<file path="config.mk">
export PLATFORM = asap7
export DESIGN_NAME = wb_buffer
export DESIGN_NICKNAME = d
export VERILOG_FILES = /design/src/rtl/wb_pkg.sv /design/src/rtl/wb_fifo.sv /design/src/rtl/wb_buffer.sv
export SDC_FILE = /design/constraint.sdc
export NUM_CORES = 1
export LEC_CHECK = 0
export ABC_AREA = 1
export BUFFER_PORTS_ARGS = -buffer_cell BUFx2_ASAP7_75t_R
export CAP_MARGIN = 20
export CORE_ASPECT_RATIO = 0.9
export CORE_MARGIN = 0.75
export CORE_UTILIZATION = 45
export CORNER = WC
export DETAILED_ROUTE_END_ITERATION = 7
export HOLD_SLACK_MARGIN = 12.0
export PLACE_DENSITY = 0.65
export REMOVE_ABC_BUFFERS = 1
export SLEW_MARGIN = 25
export SYNTH_ARGS = -nofsm -noshare
export SYNTH_HDL_FRONTEND = slang
export SYNTH_SLANG_ARGS = --single-unit
</file>
<file path="constraint.sdc">
# times in ps, capacitances in fF
create_clock -name clk -period 840 [get_ports clk]
set_clock_uncertainty 10 [all_clocks]
set_input_delay 168 -clock clk [delete_from_list [all_inputs] [get_ports clk]]
set_output_delay 168 -clock clk [all_outputs]
set_load 1 [all_outputs]
</file>
<file path="src/rtl/wb_pkg.sv">
`default_nettype none
// ============================================================================
//  Module      : wb_pkg
//  Description : Shared types and default configuration for the writeback
//                buffer (wb_fifo, wb_buffer).
//  Revision    : 1.0 - initial release
// ============================================================================
package wb_pkg;

    localparam int C_DATA_WIDTH   = 32;
    localparam int C_SIZE_REGFILE = 3;
    localparam int C_DEPTH        = 4;
    localparam int C_ZERO_REG     = 1;

    // One queued register-file write in the default configuration.
    typedef struct packed {
        logic [C_SIZE_REGFILE-1:0] dest;
        logic [C_DATA_WIDTH-1:0]   data;
    } wb_entry_t;

endpackage : wb_pkg
`default_nettype wire

</file>
<file path="src/rtl/wb_fifo.sv">
`default_nettype none
// ============================================================================
//  Module      : wb_fifo
//  Description : 2-write / 1-read FIFO of register-file writes. Port 0 is
//                enqueued ahead of port 1 when both push in the same cycle.
//                Per-entry valid bits and destinations are exported so the
//                parent can build a pending-write mask.
//  Ports       : clk, rst        - clock, synchronous active-high reset
//                i_push0/1       - enqueue strobes, i_dest*/i_data* payload
//                i_pop           - dequeue head (only when o_count != 0)
//                o_head_dest/data- current head entry
//                o_count         - occupancy
//                o_valid         - per-slot valid bits
//                o_dest_vec      - per-slot destinations, slot i at [i*SR +: SR]
//  Revision    : 1.0 - initial release
// ============================================================================
module wb_fifo
    import wb_pkg::*;
#(
    parameter int DATA_WIDTH   = C_DATA_WIDTH,
    parameter int SIZE_REGFILE = C_SIZE_REGFILE,
    parameter int DEPTH        = C_DEPTH
) (
    input  logic                          clk,
    input  logic                          rst,
    input  logic                          i_push0,
    input  logic [SIZE_REGFILE-1:0]       i_dest0,
    input  logic [DATA_WIDTH-1:0]         i_data0,
    input  logic                          i_push1,
    input  logic [SIZE_REGFILE-1:0]       i_dest1,
    input  logic [DATA_WIDTH-1:0]         i_data1,
    input  logic                          i_pop,
    output logic [SIZE_REGFILE-1:0]       o_head_dest,
    output logic [DATA_WIDTH-1:0]         o_head_data,
    output logic [$clog2(DEPTH):0]        o_count,
    output logic [DEPTH-1:0]              o_valid,
    output logic [DEPTH*SIZE_REGFILE-1:0] o_dest_vec
);

    localparam int PTR_W = $clog2(DEPTH);
    localparam int CNT_W = PTR_W + 1;

    logic [SIZE_REGFILE-1:0] r_dest [DEPTH];
    logic [DATA_WIDTH-1:0]   r_data [DEPTH];
    logic [DEPTH-1:0]        r_valid;
    logic [PTR_W-1:0]        r_wr_ptr;
    logic [PTR_W-1:0]        r_rd_ptr;
    logic [CNT_W-1:0]        r_count;

    logic [PTR_W-1:0]        w_slot1;
    logic [DEPTH-1:0]        w_valid_next;
    logic [CNT_W-1:0]        w_count_next;

    // Port 1 lands behind port 0 when both push; DEPTH is a power of two so
    // pointer arithmetic wraps naturally.
    assign w_slot1      = r_wr_ptr + PTR_W'(i_push0);
    assign w_count_next = r_count + CNT_W'(i_push0) + CNT_W'(i_push1) - CNT_W'(i_pop);

    // Payload storage needs no reset: slot validity is tracked separately.
    always_ff @(posedge clk) begin
        if (i_push0) begin
            r_dest[r_wr_ptr] <= i_dest0;
            r_data[r_wr_ptr] <= i_data0;
        end
        if (i_push1) begin
            r_dest[w_slot1] <= i_dest1;
            r_data[w_slot1] <= i_data1;
        end
    end

    // The parent only pushes with at least two free slots, so pushed slots
    // never collide with the popped head slot.
    always_comb begin
        w_valid_next = r_valid;
        if (i_pop) begin
            w_valid_next[r_rd_ptr] = 1'b0;
        end
        if (i_push0) begin
            w_valid_next[r_wr_ptr] = 1'b1;
        end
        if (i_push1) begin
            w_valid_next[w_slot1] = 1'b1;
        end
    end

    always_ff @(posedge clk) begin
        if (rst) begin
            r_wr_ptr <= '0;
            r_rd_ptr <= '0;
            r_count  <= '0;
            r_valid  <= '0;
        end else begin
            r_wr_ptr <= r_wr_ptr + PTR_W'(i_push0) + PTR_W'(i_push1);
            if (i_pop) begin
                r_rd_ptr <= r_rd_ptr + PTR_W'(1);
            end
            r_count <= w_count_next;
            r_valid <= w_valid_next;
        end
    end

    assign o_head_dest = r_dest[r_rd_ptr];
    assign o_head_data = r_data[r_rd_ptr];
    assign o_count     = r_count;
    assign o_valid     = r_valid;

    generate
        for (genvar gi = 0; gi < DEPTH; gi++) begin : g_dest_vec
            assign o_dest_vec[gi*SIZE_REGFILE +: SIZE_REGFILE] = r_dest[gi];
        end
    endgenerate

endmodule : wb_fifo
`default_nettype wire

</file>
<file path="src/rtl/wb_buffer.sv">
`default_nettype none
// ============================================================================
//  Module      : wb_buffer
//  Description : Writeback buffer in front of the register-file write port.
//                Accepts ALU and load results, queues them in arrival order
//                (ALU ahead of load within a cycle), drains one per cycle into
//                a registered write port and exposes a pending-write mask.
//  Ports       : clk, rst                    - clock, sync active-high reset
//                alu_valid/ready/dest/data   - ALU result handshake
//                ld_valid/ready/dest/data    - load result handshake
//                rg_wrt_en/dest/data         - registered register-file write
//                busy_mask                   - registers with a pending write
//                count                       - FIFO occupancy
//  Revision    : 1.0 - initial release
// ============================================================================
module wb_buffer
    import wb_pkg::*;
#(
    parameter int DATA_WIDTH   = C_DATA_WIDTH,
    parameter int SIZE_REGFILE = C_SIZE_REGFILE,
    parameter int DEPTH        = C_DEPTH,
    parameter int ZERO_REG     = C_ZERO_REG
) (
    input  logic                         clk,
    input  logic                         rst,
    input  logic                         alu_valid,
    output logic                         alu_ready,
    input  logic [SIZE_REGFILE-1:0]      alu_dest,
    input  logic [DATA_WIDTH-1:0]        alu_data,
    input  logic                         ld_valid,
    output logic                         ld_ready,
    input  logic [SIZE_REGFILE-1:0]      ld_dest,
    input  logic [DATA_WIDTH-1:0]        ld_data,
    output logic                         rg_wrt_en,
    output logic [SIZE_REGFILE-1:0]      rg_wrt_dest,
    output logic [DATA_WIDTH-1:0]        rg_wrt_data,
    output logic [2**SIZE_REGFILE-1:0]   busy_mask,
    output logic [$clog2(DEPTH):0]       count
);

    localparam int                CNT_W       = $clog2(DEPTH) + 1;
    localparam int                NREG        = 2**SIZE_REGFILE;
    localparam logic [CNT_W-1:0]  C_DEPTH_CNT = CNT_W'(DEPTH);
    localparam logic [CNT_W-1:0]  C_MIN_FREE  = CNT_W'(2);

    logic                          w_ready;
    logic                          w_push_alu;
    logic                          w_push_ld;
    logic                          w_pop;
    logic                          w_discard;
    logic [SIZE_REGFILE-1:0]       w_head_dest;
    logic [DATA_WIDTH-1:0]         w_head_data;
    logic [CNT_W-1:0]              w_count;
    logic [DEPTH-1:0]              w_valid;
    logic [DEPTH*SIZE_REGFILE-1:0] w_dest_vec;
    logic [NREG-1:0]               w_busy;

    logic                          r_wrt_en;
    logic [SIZE_REGFILE-1:0]       r_wrt_dest;
    logic [DATA_WIDTH-1:0]         r_wrt_data;

    // Ready looks only at registered occupancy: two free slots guarantee a
    // dual push fits regardless of whether a pop happens this cycle.
    assign w_ready    = (C_DEPTH_CNT - w_count) >= C_MIN_FREE;
    assign w_push_alu = alu_valid && w_ready;
    assign w_push_ld  = ld_valid && w_ready;
    assign w_pop      = (w_count != '0);
    assign w_discard  = (ZERO_REG != 0) && (w_head_dest == '0);

    wb_fifo #(
        .DATA_WIDTH   (DATA_WIDTH),
        .SIZE_REGFILE (SIZE_REGFILE),
        .DEPTH        (DEPTH)
    ) u_fifo (
        .clk         (clk),
        .rst         (rst),
        .i_push0     (w_push_alu),
        .i_dest0     (alu_dest),
        .i_data0     (alu_data),
        .i_push1     (w_push_ld),
        .i_dest1     (ld_dest),
        .i_data1     (ld_data),
        .i_pop       (w_pop),
        .o_head_dest (w_head_dest),
        .o_head_data (w_head_data),
        .o_count     (w_count),
        .o_valid     (w_valid),
        .o_dest_vec  (w_dest_vec)
    );

    // A discarded register-0 entry still occupies the write slot: dest/data
    // load as usual, only the enable is suppressed.
    always_ff @(posedge clk) begin
        if (rst) begin
            r_wrt_en   <= 1'b0;
            r_wrt_dest <= '0;
            r_wrt_data <= '0;
        end else if (w_pop) begin
            r_wrt_en   <= !w_discard;
            r_wrt_dest <= w_head_dest;
            r_wrt_data <= w_head_data;
        end else begin
            r_wrt_en   <= 1'b0;
        end
    end

    // Pending writes are everything still queued plus the write being
    // presented to the register file this cycle.
    always_comb begin
        w_busy = '0;
        for (int i = 0; i < DEPTH; i++) begin
            if (w_valid[i]) begin
                w_busy[w_dest_vec[i*SIZE_REGFILE +: SIZE_REGFILE]] = 1'b1;
            end
        end
        if (r_wrt_en) begin
            w_busy[r_wrt_dest] = 1'b1;
        end
        if (ZERO_REG != 0) begin
            w_busy[0] = 1'b0;
        end
    end

    assign alu_ready   = w_ready;
    assign ld_ready    = w_ready;
    assign rg_wrt_en   = r_wrt_en;
    assign rg_wrt_dest = r_wrt_dest;
    assign rg_wrt_data = r_wrt_data;
    assign busy_mask   = w_busy;
    assign count       = w_count;

endmodule : wb_buffer
`default_nettype wire

</file>
==> run metrics, run 1 <==
status=finished, final reports clean; chip height=19.8 um; Comb pwr share=0.538; Final Hold Vio Count=0; final setup vio count=0; Final Non-Filler Cells=1634; power share of the clock group=0.143; # nets final=1565; commonest cells after routing, fill and taps aside=222 x INVx1, 208 x NAND2x1, 188 x DFFHQNx1, 152 x AOI21x1, 146 x OAI21x1; Iter 0 DRT Violations=between 200 and 250; CP Launch Type=register; commonest non-fill, non-tap cell in the layout=INVx1; register area share after synthesis=0.330; Starting Density=0.455; crit path kind=reg2reg; Max Freq=~1500 MHz; PostCTS Resize Cnt=0; die area=432 um^2; Vias per Instance=7.39; deepest clock path buffer count=2; Internal=between 0.8 and 0.9 mW; max_cap viols=0; Post-Syn Area=167 um^2; CP Data Required Time=approximately 930 ps; TritonCTS clock tree=done; Total GRT Usage=0.109; GP Congestion=approximately 0.56; worst-skew pair later-pin latency=roughly 130 ps; CTS Sinks=189; flops & latches, synth=189; clock slew at reported path FFs=27 ps; sequential share of power=0.318; Post-Synthesis Cells=around 1400; Die X=~22 um; VDD IR-drop max=roughly 0.0027 V; cell count after placement=between 1500 and 2000; Antenna diodes=0; crit end category=register; Slew headroom=0.288; Detail Placement HPWL=2550 um; Sw Share=0.404; worst-path fanout max=23; Port Buffer Count=121; CTS hold repair buffers=0; Yosys Warn Count=1; GRT overflow=0; DRC viols=0; I/O Pins=123; P_leak=2100 nW; largest net degree at the start of global routing=47; P&R area growth vs syn=10.1%; count of cell types in the netlist=29; power density cells=approximately 7400 nW/um^2; wire per inst=about 2.4 um; Clk Tree Root Cell=BUFx4; syn avg cell area=0.119 um^2; CTS HTree Levels=4; row count=67; launch point of the worst reg-to-reg path=u_fifo.o_count[0]$_SDFF_PP0_; share of cells above drive strength 1=0.242; Place WS=187 ps; number of global-route vias before repair=11000; RSZ-0062 raised after global routing=false; WP data arrival=753 ps; via count=12100; min Tclk post-route=660 ps; core region area=367 um^2; worst slew pin tran=228 ps; Slew Viols, Final=0; Post-DRT Antenna Nets=0; routed wire length=about 3900 um; Reg2Reg Setup Slack=180 ps; DR pass1 iterations=6; CP Launch Point=u_fifo.o_count[0]$_SDFF_PP0_; Hold Crit Start=ld_data[28]; Hold Path Class=in2reg; P_sw=0.553 mW; Tcrit/Tclk final=0.786; setup slack after layout=180 ps; global-route wire length before repair=5940 um; TritonCTS Buffers=17; Post-CTS Setup Bufs=0
## power by group through the flow
stage	clock network [mW]	registers [mW]	logic [mW]
after floorplan	0	0.447	0.604
after global placement	0	0.444	0.706
after detailed placement	0	0.444	0.724
after CTS	0.197	0.435	0.726
after global routing	0.203	0.440	0.777
final	0.196	0.435	0.736
## final timing paths
path / endpoint / cells past startpoint
worst max-delay path: u_fifo.r_data[3][17]$_DFFE_PP_ / 10
worst max register to register: u_fifo.r_data[3][17]$_DFFE_PP_ / 10
worst min-delay path: u_fifo.r_data[2][28]$_DFFE_PP_ / 3
worst min register to register: u_fifo.r_data[3][19]$_DFFE_PP_ / 3
## synthesized netlist by cell type (all sizes together)
master  number  area [um^2]
BUF         97         8.33
OR5          2        0.233
NOR2        20         1.87
DFFHQN     189         55.1
INV        229         10.1
AND3        20         1.75
OR4          2        0.204
TIELO        1       0.0437
NAND2      222         20.2
AOI21      152         17.7
AND4        12         1.22
FA           2        0.408
XNOR2        1        0.160
OA21        68         6.94
AND2        74         6.47
AO22        32         4.20
OR3          3        0.262
XOR2         4        0.642
OAI21      146         17.0
NAND3       38         6.09
AO32         5        0.583
AO21        86         7.52
## layer usage
layer  wire, um  GRT usage  vias to the layer above
M2         1590      0.264                     6606
M6            0          0                        0
M1            -          -                     4686
M3         1860      0.220                      685
M7            0          0                        -
M4          329     0.0233                       94
M5           80     0.0191                        0
## registers in the layout, indices dropped and copies added (netlist names), named ones only
register,cells
u_fifo.r_data,128
u_fifo.r_wr_ptr,2
rg_wrt_dest,3
u_fifo.r_rd_ptr,2
u_fifo.o_valid,4
u_fifo.o_count,3
rg_wrt_data,32
u_fifo.r_dest,12
rg_wrt_en,1
## worst max-delay path: stages, from the launching register on
cell	delay, ps
DFFHQNx1	107
INVx2	42
OAI21x1	37
NAND2x2	36
NAND2x2	28
INVx3	68
AOI21x1	74
NOR2x2	87
BUFx6f	80
NAND2x1	28
OAI21x1	20
## cells by family after synthesis
kind of cell,after synthesis,synth area share
other,1,0.000262
XOR/XNOR,5,0.00480
AND/OR/NAND/NOR,393,0.229
AO/OA/AOI/OAI,489,0.323
adder cells (fa/ha/maj),2,0.00244
flip-flops,189,0.330
buffers and inverters,326,0.110
## stage by stage
stage	utilization	power, mW	hold WS (ps)	setup TNS (ps)	cell area, um^2
2_1_floorplan	-	1.05	76.7	-138917	159
5_1_grt	0.501	1.42	56.6	0	184
3_5_place_dp	0.480	1.17	79.7	0	176
6_report	0.501	1.37	64.4	0	184
4_1_cts	0.497	1.36	60.2	0	183
3_3_place_gp	0.474	1.15	78.7	0	174
## final cells by class
cell class	count	area, um^2
clock buffers	26	5.88
repair buffers	162	14.9
inverters	229	10.2
flip-flops and latches	189	55.1
tie cells	1	0.0437
clock inverters	4	0.335
multi-input cells	889	93.6
fillers	1907	183
well taps	134	3.91
No activity file was read; power rests on OpenSTA's default activity.
==> run 2: changes to the inputs <==
--- a/config.mk
+++ b/config.mk
@@ -5,7 +5,7 @@
 export SDC_FILE = /design/constraint.sdc
 export NUM_CORES = 1
 export LEC_CHECK = 0
-export ABC_AREA = 1
+export ABC_AREA = 0
 export BUFFER_PORTS_ARGS = -buffer_cell BUFx2_ASAP7_75t_R
 export CAP_MARGIN = 20
 export CORE_ASPECT_RATIO = 0.9
@@ -14,7 +14,7 @@
 export CORNER = WC
 export DETAILED_ROUTE_END_ITERATION = 7
 export HOLD_SLACK_MARGIN = 12.0
-export PLACE_DENSITY = 0.65
+export PLACE_DENSITY = 0.68
 export REMOVE_ABC_BUFFERS = 1
 export SLEW_MARGIN = 25
 export SYNTH_ARGS = -nofsm -noshare
==> constraint.sdc (replaced) <==
# times in ps, capacitances in fF
create_clock -name clk -period 548 [get_ports clk]
set_clock_uncertainty 10 [all_clocks]
set_input_delay 109.6 -clock clk [delete_from_list [all_inputs] [get_ports clk]]
set_output_delay 109.6 -clock clk [all_outputs]
set_load 1 [all_outputs]
==> run metrics, run 2 <==
chip height=18.7 um (was 19.8 um); Most flops, register=u_fifo.r_data (unchanged); row count=63 (was 67); Post-Synthesis Cells=1206 (was 1405); worst-path fanout max=3 (was 23); max_cap viols=0 (unchanged); CTS Sinks=189 (unchanged); Async S/R FF share, synth=0 (unchanged); wire per inst=2.64 um (was 2.36 um); final setup vio count=0 (unchanged); worst-skew pair later-pin latency=130 ps (was 128 ps); Design Area, Final=162 um^2 (was 184 um^2); core region area=325 um^2 (was 367 um^2); P_leak=1840 nW (was 2100 nW); Detail Placement HPWL=2350 um (was 2550 um); final setup TNS=0 ps (unchanged); Tcrit/Tclk final=0.988; WP data arrival=422 ps (was 753 ps); Hold Path Class=in2reg (unchanged); GP Congestion=0.550 (was 0.555); worst slew pin tran=236 ps (was 228 ps); largest area contributor in the netlist=DFFHQNx1 (unchanged); Worst setup endpoint=busy_mask[5] (was u_fifo.r_data[3][17]$_DFFE_PP_); GRT overflow=0 (unchanged); CTS HTree Levels=4 (unchanged); Reg2Reg Setup Slack=16 ps (was 180 ps); commonest cells after routing, fill and taps aside=190 x INVx1, 187 x DFFHQNx1, 156 x BUFx2, 148 x AO21x1, 80 x OA21x2 (was 222 x INVx1, 208 x NAND2x1, 188 x DFFHQNx1, 152 x AOI21x1, 146 x OAI21x1); syn avg cell area=0.123 um^2 (was 0.119 um^2); largest net degree at the start of global routing=46 (was 47); Vias per Instance=8.48 (was 7.39); Yosys Warn Count=1 (unchanged); Starting Density=0.457 (was 0.455); cell depth of the worst setup path=7 (was 10); number of global-route vias before repair=10600 (was 11000); register area share after synthesis=0.371 (was 0.330); share of cells above drive strength 1=0.323 (was 0.242); Largest register FFs=128 (unchanged); Worst R2R End=u_fifo.r_data[2][16]$_DFFE_PP_ (was u_fifo.r_data[3][17]$_DFFE_PP_); Post-DRT Antenna Nets=0 (unchanged); VDD IR-drop max=0.00372 V (was 0.00270 V); Post-synth top cells=193 x INVx1, 189 x DFFHQNx1, 148 x AO21x1 (was 225 x INVx1, 208 x NAND2x1, 189 x DFFHQNx1); predominant post-synthesis flop cell=DFFHQNx1 (unchanged); CP Cell Sequence=BUFx3 > BUFx6f > OR4x1 > AND3x1 > AND3x1 > INVx1 > BUFx3 (was INVx2 > OAI21x1 > NAND2x2 > NAND2x2 > INVx3 > AOI21x1 > NOR2x2 > BUFx6f > NAND2x1 > OAI21x1); clock slew at reported path FFs=26 ps (was 27 ps); P&R area growth vs syn=8.69% (was 10.1%); Worst Path Buf+Inv=4 (was 3); commonest non-fill, non-tap cell in the layout=INVx1 (unchanged); die area=387 um^2 (was 432 um^2); # nets final=1348 (was 1565); TritonCTS Buffers=17 (unchanged); CP Data Required Time=428 ps (was 933 ps); CP Launch Point=u_fifo.o_valid[2]$_SDFF_PP0_ (was u_fifo.o_count[0]$_SDFF_PP0_); via count=12000 (was 12100); status=finished, final reports clean (unchanged); Port Buffer Count=121 (unchanged); Synth top area share=0.371 (was 0.330); TritonCTS clock tree=done (unchanged); count of cell types in the netlist=32 (was 29); post-place instance area=154 um^2 (was 176 um^2); CP delay by family, top=simple AND/OR/NAND/NOR gates (was buffers and inverters); Slew Viols, Final=0 (unchanged); Final Hold Vio Count=0 (unchanged); reg2reg path depth=7 (was 10); Die X=20.7 um (was 21.8 um); deepest clock path buffer count=2 (unchanged); DR pass1 iterations=4 (was 6); Max Freq=1850 MHz; power density cells=11900 nW/um^2 (was 7430 nW/um^2); RSZ-0062 raised after global routing=true (was false); crit path kind=reg2out (was reg2reg); Iter 0 DRT Violations=409 (was 210); Max stage delay cell, worst path=DFFHQNx1 (unchanged); flops & latches, synth=189 (unchanged); Slew headroom=0.264 (was 0.288); Total GRT Usage=0.114 (was 0.109); Util after Layout=0.497 (was 0.501); Post-Syn Area=149 um^2 (was 167 um^2); crit end category=output port (was register); DRC viols=0 (unchanged); global-route wire length before repair=5590 um (was 5940 um); Antenna diodes=0 (unchanged); I/O Pins=123 (unchanged); launch point of the worst reg-to-reg path=u_fifo.o_count[0]$_SDFF_PP0_ (unchanged); top post-synthesis cells by area=DFFHQNx1 37%, AO21x1 8.7%, AO221x1 6.9% (was DFFHQNx1 33%, NAND2x1 11%, AOI21x1 11%); routed wire length=3730 um (was 3860 um); CP peak stage delay=85 ps (was 107 ps); count leader, synth=INVx1 (unchanged); Clk Tree Root Cell=BUFx4 (unchanged); CP Launch Type=register (unchanged); min Tclk post-route=541 ps
[run 2: changes by cell type after synthesis, moves of 38 or more]
cell,previous run,this run
BUFx2,67,134
OA211x2,0,67
AO21x1,86,148
OR4x1,2,51
OAI21x1,146,0
AND2x2,74,11
AOI21x1,152,3
NAND2x1,208,38
OAI22x1,0,38
AO221x1,0,70
NAND3x1,38,0
[run 2: final cells by class]
class / instances / area [um^2]
clock buffer: 25 / 4.94
clock inverter: 7 / 0.569
fill: 1665 / 164
inverter: 196 / 8.69
multi-input combinational: 674 / 73.5
sequential: 189 / 55.1
tap: 126 / 3.67
tie: 1 / 0.0437
timing repair buffer: 193 / 14.9
[run 2: how the worst min path moves through the flow]
| stage | start | cells past startpoint | slack [ps] | end |
|---|---|---|---|---|
| floorplan | u_fifo.r_data[2][0]$_DFFE_PP_ | 2 | 84 | u_fifo.r_data[2][0]$_DFFE_PP_ |
| global placement | u_fifo.r_data[2][18]$_DFFE_PP_ | 2 | 86 | u_fifo.r_data[2][18]$_DFFE_PP_ |
| detailed placement | u_fifo.r_data[2][8]$_DFFE_PP_ | 2 | 86 | u_fifo.r_data[2][8]$_DFFE_PP_ |
| CTS | rst | 3 | 17 | u_fifo.o_count[1]$_SDFF_PP0_ |
| global route | rst | 3 | 14 | u_fifo.o_count[1]$_SDFF_PP0_ |
| finish | rst | 3 | 21 | u_fifo.o_count[0]$_SDFF_PP0_ |
[run 2: kinds of logic (layout without fill, tap and decap cells)]
kind of cell    Yosys count  count (layout)  share of synthesized area
fa+ha+maj                 2               2                    0.00275
simple gates            181             181                      0.115
xor+xnor                  6               6                    0.00647
compound gates          485             485                      0.371
other cells               1               1                   0.000294
flops                   189             189                      0.371
buf+inv                 342             421                      0.134
[run 2: power by group]
part / switching [mW] / leakage (nW) / internal (mW)
Sequential: 0.104 / 576 / 0.617
Clock: 0.121 / 110 / 0.150
Combinational: 0.461 / 1160 / 0.462
Total: 0.685 / 1840 / 1.23
[run 2: timing repair]
action	4_1_cts	5_1_grt
resized for setup	2	9
pin swaps	4	10
setup endpoints to repair	5	27
hold buffers	1	0
setup buffers	14	8
hold endpoints to repair	3	0
gates cloned	0	0
[run 2: per-stage QoR]
stage          std cells  power (mW)  hold slack [ps]  setup WS (ps)
6_report            1411        1.92             21.1           6.54
5_1_grt             1411        1.98             13.7          -12.2
2_1_floorplan       1060        1.44             84.2           -316
3_5_place_dp        1354        1.63             86.5           24.1
3_3_place_gp        1354        1.62             86.0           31.2
4_1_cts             1401        1.90             17.3         -0.807
[run 2: layer usage]
layer,global-route usage,wire length (um),vias to the layer above
M1,-,-,4447
M2,0.276,1430,6473
M3,0.227,1730,945
M4,0.0319,503,94
M5,0.0191,68,2
M6,0,0,2
M7,0,2,-
[run 2: tightest hold or removal path: cells and delay by family]
| kind | cells | cell delay, ps |
|---|---|---|
| buffers and inverters | 2 | 52 |
| AND/OR/NAND/NOR | 1 | 17 |
==> run 3: changes to the inputs <==
--- a/config.mk
+++ b/config.mk
@@ -6,15 +6,14 @@
 export NUM_CORES = 1
 export LEC_CHECK = 0
 export ABC_AREA = 0
-export BUFFER_PORTS_ARGS = -buffer_cell BUFx2_ASAP7_75t_R
 export CAP_MARGIN = 20
 export CORE_ASPECT_RATIO = 0.9
 export CORE_MARGIN = 0.75
 export CORE_UTILIZATION = 45
 export CORNER = WC
 export DETAILED_ROUTE_END_ITERATION = 7
+export DONT_BUFFER_PORTS = 1
 export HOLD_SLACK_MARGIN = 12.0
-export PLACE_DENSITY = 0.68
 export REMOVE_ABC_BUFFERS = 1
 export SLEW_MARGIN = 25
 export SYNTH_ARGS = -nofsm -noshare
==> constraint.sdc (replaced) <==
# times in ps, capacitances in fF
create_clock -name clk -period 700 [get_ports clk]
set_clock_uncertainty 10 [all_clocks]
set_input_delay 140 -clock clk [delete_from_list [all_inputs] [get_ports clk]]
set_output_delay 140 -clock clk [all_outputs]
set_load 0.5 [all_outputs]
==> run metrics, run 3 (synthesis results as in run 2) <==
Detail Placement HPWL=2370 um (was 2350 um); P&R area growth vs syn=1.97% (was 8.69%); global-route wire length before repair=5660 um (was 5590 um); wire per inst=3.03 um (was 2.64 um); Most flops, register=u_fifo.r_data (unchanged); sequential share of power=0.388 (was 0.376); CP Data Required Time=796 ps (was 428 ps); Iter 0 DRT Violations=364 (was 409); CTS HTree Levels=4 (unchanged); Starting Density=0.457 (unchanged); # nets final=1197 (was 1348); Final Hold Vio Count=0 (unchanged); CTS Sinks=189 (unchanged); Hold Path Class=in2reg (unchanged); crit path kind=reg2reg (was reg2out); P_leak=1690 nW (was 1840 nW); Tcrit/Tclk final=0.867; min Tclk post-route=approximately 610 ps; die area=387 um^2 (unchanged); Total GRT Usage=0.118 (was 0.114); max_cap viols=0 (unchanged); worst-skew pair later-pin latency=129 ps (was 130 ps); status=finished, final reports clean (unchanged); Post-DRT Antenna Nets=0 (unchanged); power density cells=9720 nW/um^2 (was 11900 nW/um^2); routed wire length=3810 um (was 3730 um); row count=63 (unchanged); P_sw=0.525 mW (was 0.685 mW); commonest cells after routing, fill and taps aside=191 x INVx1, 187 x DFFHQNx1, 148 x AO21x1, 80 x OA21x2, 70 x AO221x1 (was 190 x INVx1, 187 x DFFHQNx1, 156 x BUFx2, 148 x AO21x1, 80 x OA21x2); Comb pwr share=0.456 (was 0.482); Vias per Instance=9.01 (was 8.48); worst slew pin tran=239 ps (was 236 ps); WP data arrival=703 ps (was 422 ps); core region area=325 um^2 (unchanged); share of cells above drive strength 1=0.232 (was 0.323); Internal=0.947 mW (was 1.23 mW); VDD IR-drop max=0.00306 V (was 0.00372 V); Largest register FFs=128 (unchanged); Antenna diodes=0 (unchanged); number of global-route vias before repair=9847 (was 10600); TritonCTS clock tree=done (unchanged); final setup TNS=0 ps (unchanged); commonest non-fill, non-tap cell in the layout=INVx1 (unchanged); GRT overflow=0 (unchanged); RSZ-0062 raised after global routing=false (was true); largest net degree at the start of global routing=72 (was 46); TritonCTS Buffers=17 (unchanged); I/O Pins=123 (unchanged); final setup vio count=0 (unchanged); Slew headroom=0.253 (was 0.264); Die X=20.7 um (unchanged); Slew Viols, Final=0 (unchanged); chip height=18.7 um (unchanged); Sw Share=0.356 (was 0.357); Clk Tree Root Cell=BUFx4 (unchanged); power share of the clock group=0.156 (was 0.141); Power, Total=1.47 mW (was 1.92 mW); worst-path fanout max=26 (was 3); clock slew at reported path FFs=28 ps (was 26 ps); CP Launch Type=register (unchanged); crit end category=register (was output port); fillcell total=1626 (was 1665); DRC viols=0 (unchanged); deepest clock path buffer count=2 (unchanged); via count=11400 (was 12000); Max Freq=1650 MHz; Port Buffer Count=0 (was 121); DR pass1 iterations=4 (unchanged); GP Congestion=0.545 (was 0.550)
-- run 3: through the flow --
stage,setup WS (ps),hold WS [ps],instance area [um^2],util,cells
floorplan,-164,84.2,137,-,1060
global placement,116,86.8,143,0.440,1214
detailed placement,110,86.8,144,0.444,1221
CTS,107,17.5,151,0.463,1254
global route,79.1,13.0,152,0.466,1260
finish,93.3,20.6,152,0.466,1260
-- run 3: power by group through the flow --
stage          clock network [mW]  registers (mW)  logic (mW)
2_1_floorplan                   0           0.580       0.542
3_3_place_gp                    0           0.581       0.647
3_5_place_dp                    0           0.581       0.656
4_1_cts                     0.231           0.572       0.659
5_1_grt                     0.238           0.580       0.707
6_report                    0.229           0.572       0.672
-- run 3: cell type report --
cell class	count	area, um^2	share of cell area
well taps	126	3.67	0.0242
inverters	196	8.68	0.0572
tie cells	1	0.0437	0.000289
clock inverters	7	0.904	0.00596
clock buffers	25	5.35	0.0353
repair buffers	42	4.23	0.0279
multi-input cells	674	73.5	0.485
flip-flops and latches	189	55.1	0.364
-- run 3: worst paths after layout --
| path | start | end | slack (ps) | cells past startpoint |
|---|---|---|---|---|
| hold reg to reg | u_fifo.r_data[2][1]$_DFFE_PP_ | u_fifo.r_data[2][1]$_DFFE_PP_ | 87 | 2 |
| setup reg to reg | u_fifo.o_count[1]$_SDFF_PP0_ | u_fifo.r_data[1][28]$_DFFE_PP_ | 93 | 6 |
| setup / recovery | u_fifo.o_count[1]$_SDFF_PP0_ | u_fifo.r_data[1][28]$_DFFE_PP_ | 93 | 6 |
| hold / removal | rst | u_fifo.o_count[0]$_SDFF_PP0_ | 21 | 2 |
-- run 3: critical path, cell delays in order, from the launching register on --
cell and delay, ps:
DFFHQNx1 133, OA211x2 76, AO31x2 47, NAND2x2 78, BUFx2 108, AO221x1 79, OA21x2 34
-- run 3: per-layer routing --
metal	up-vias	GRT usage	wire length [um]
M1	4144	-	-
M2	6155	0.292	1500
M3	951	0.218	1650
M4	103	0.0406	546
M5	0	0.0255	117
M6	0	0	0
M7	-	0	0
-- run 3: what timing repair did --
action,CTS,global route
setup buffers,0,0
hold buffers,1,0
resized for setup,0,0
endpoints found under the hold margin,3,0
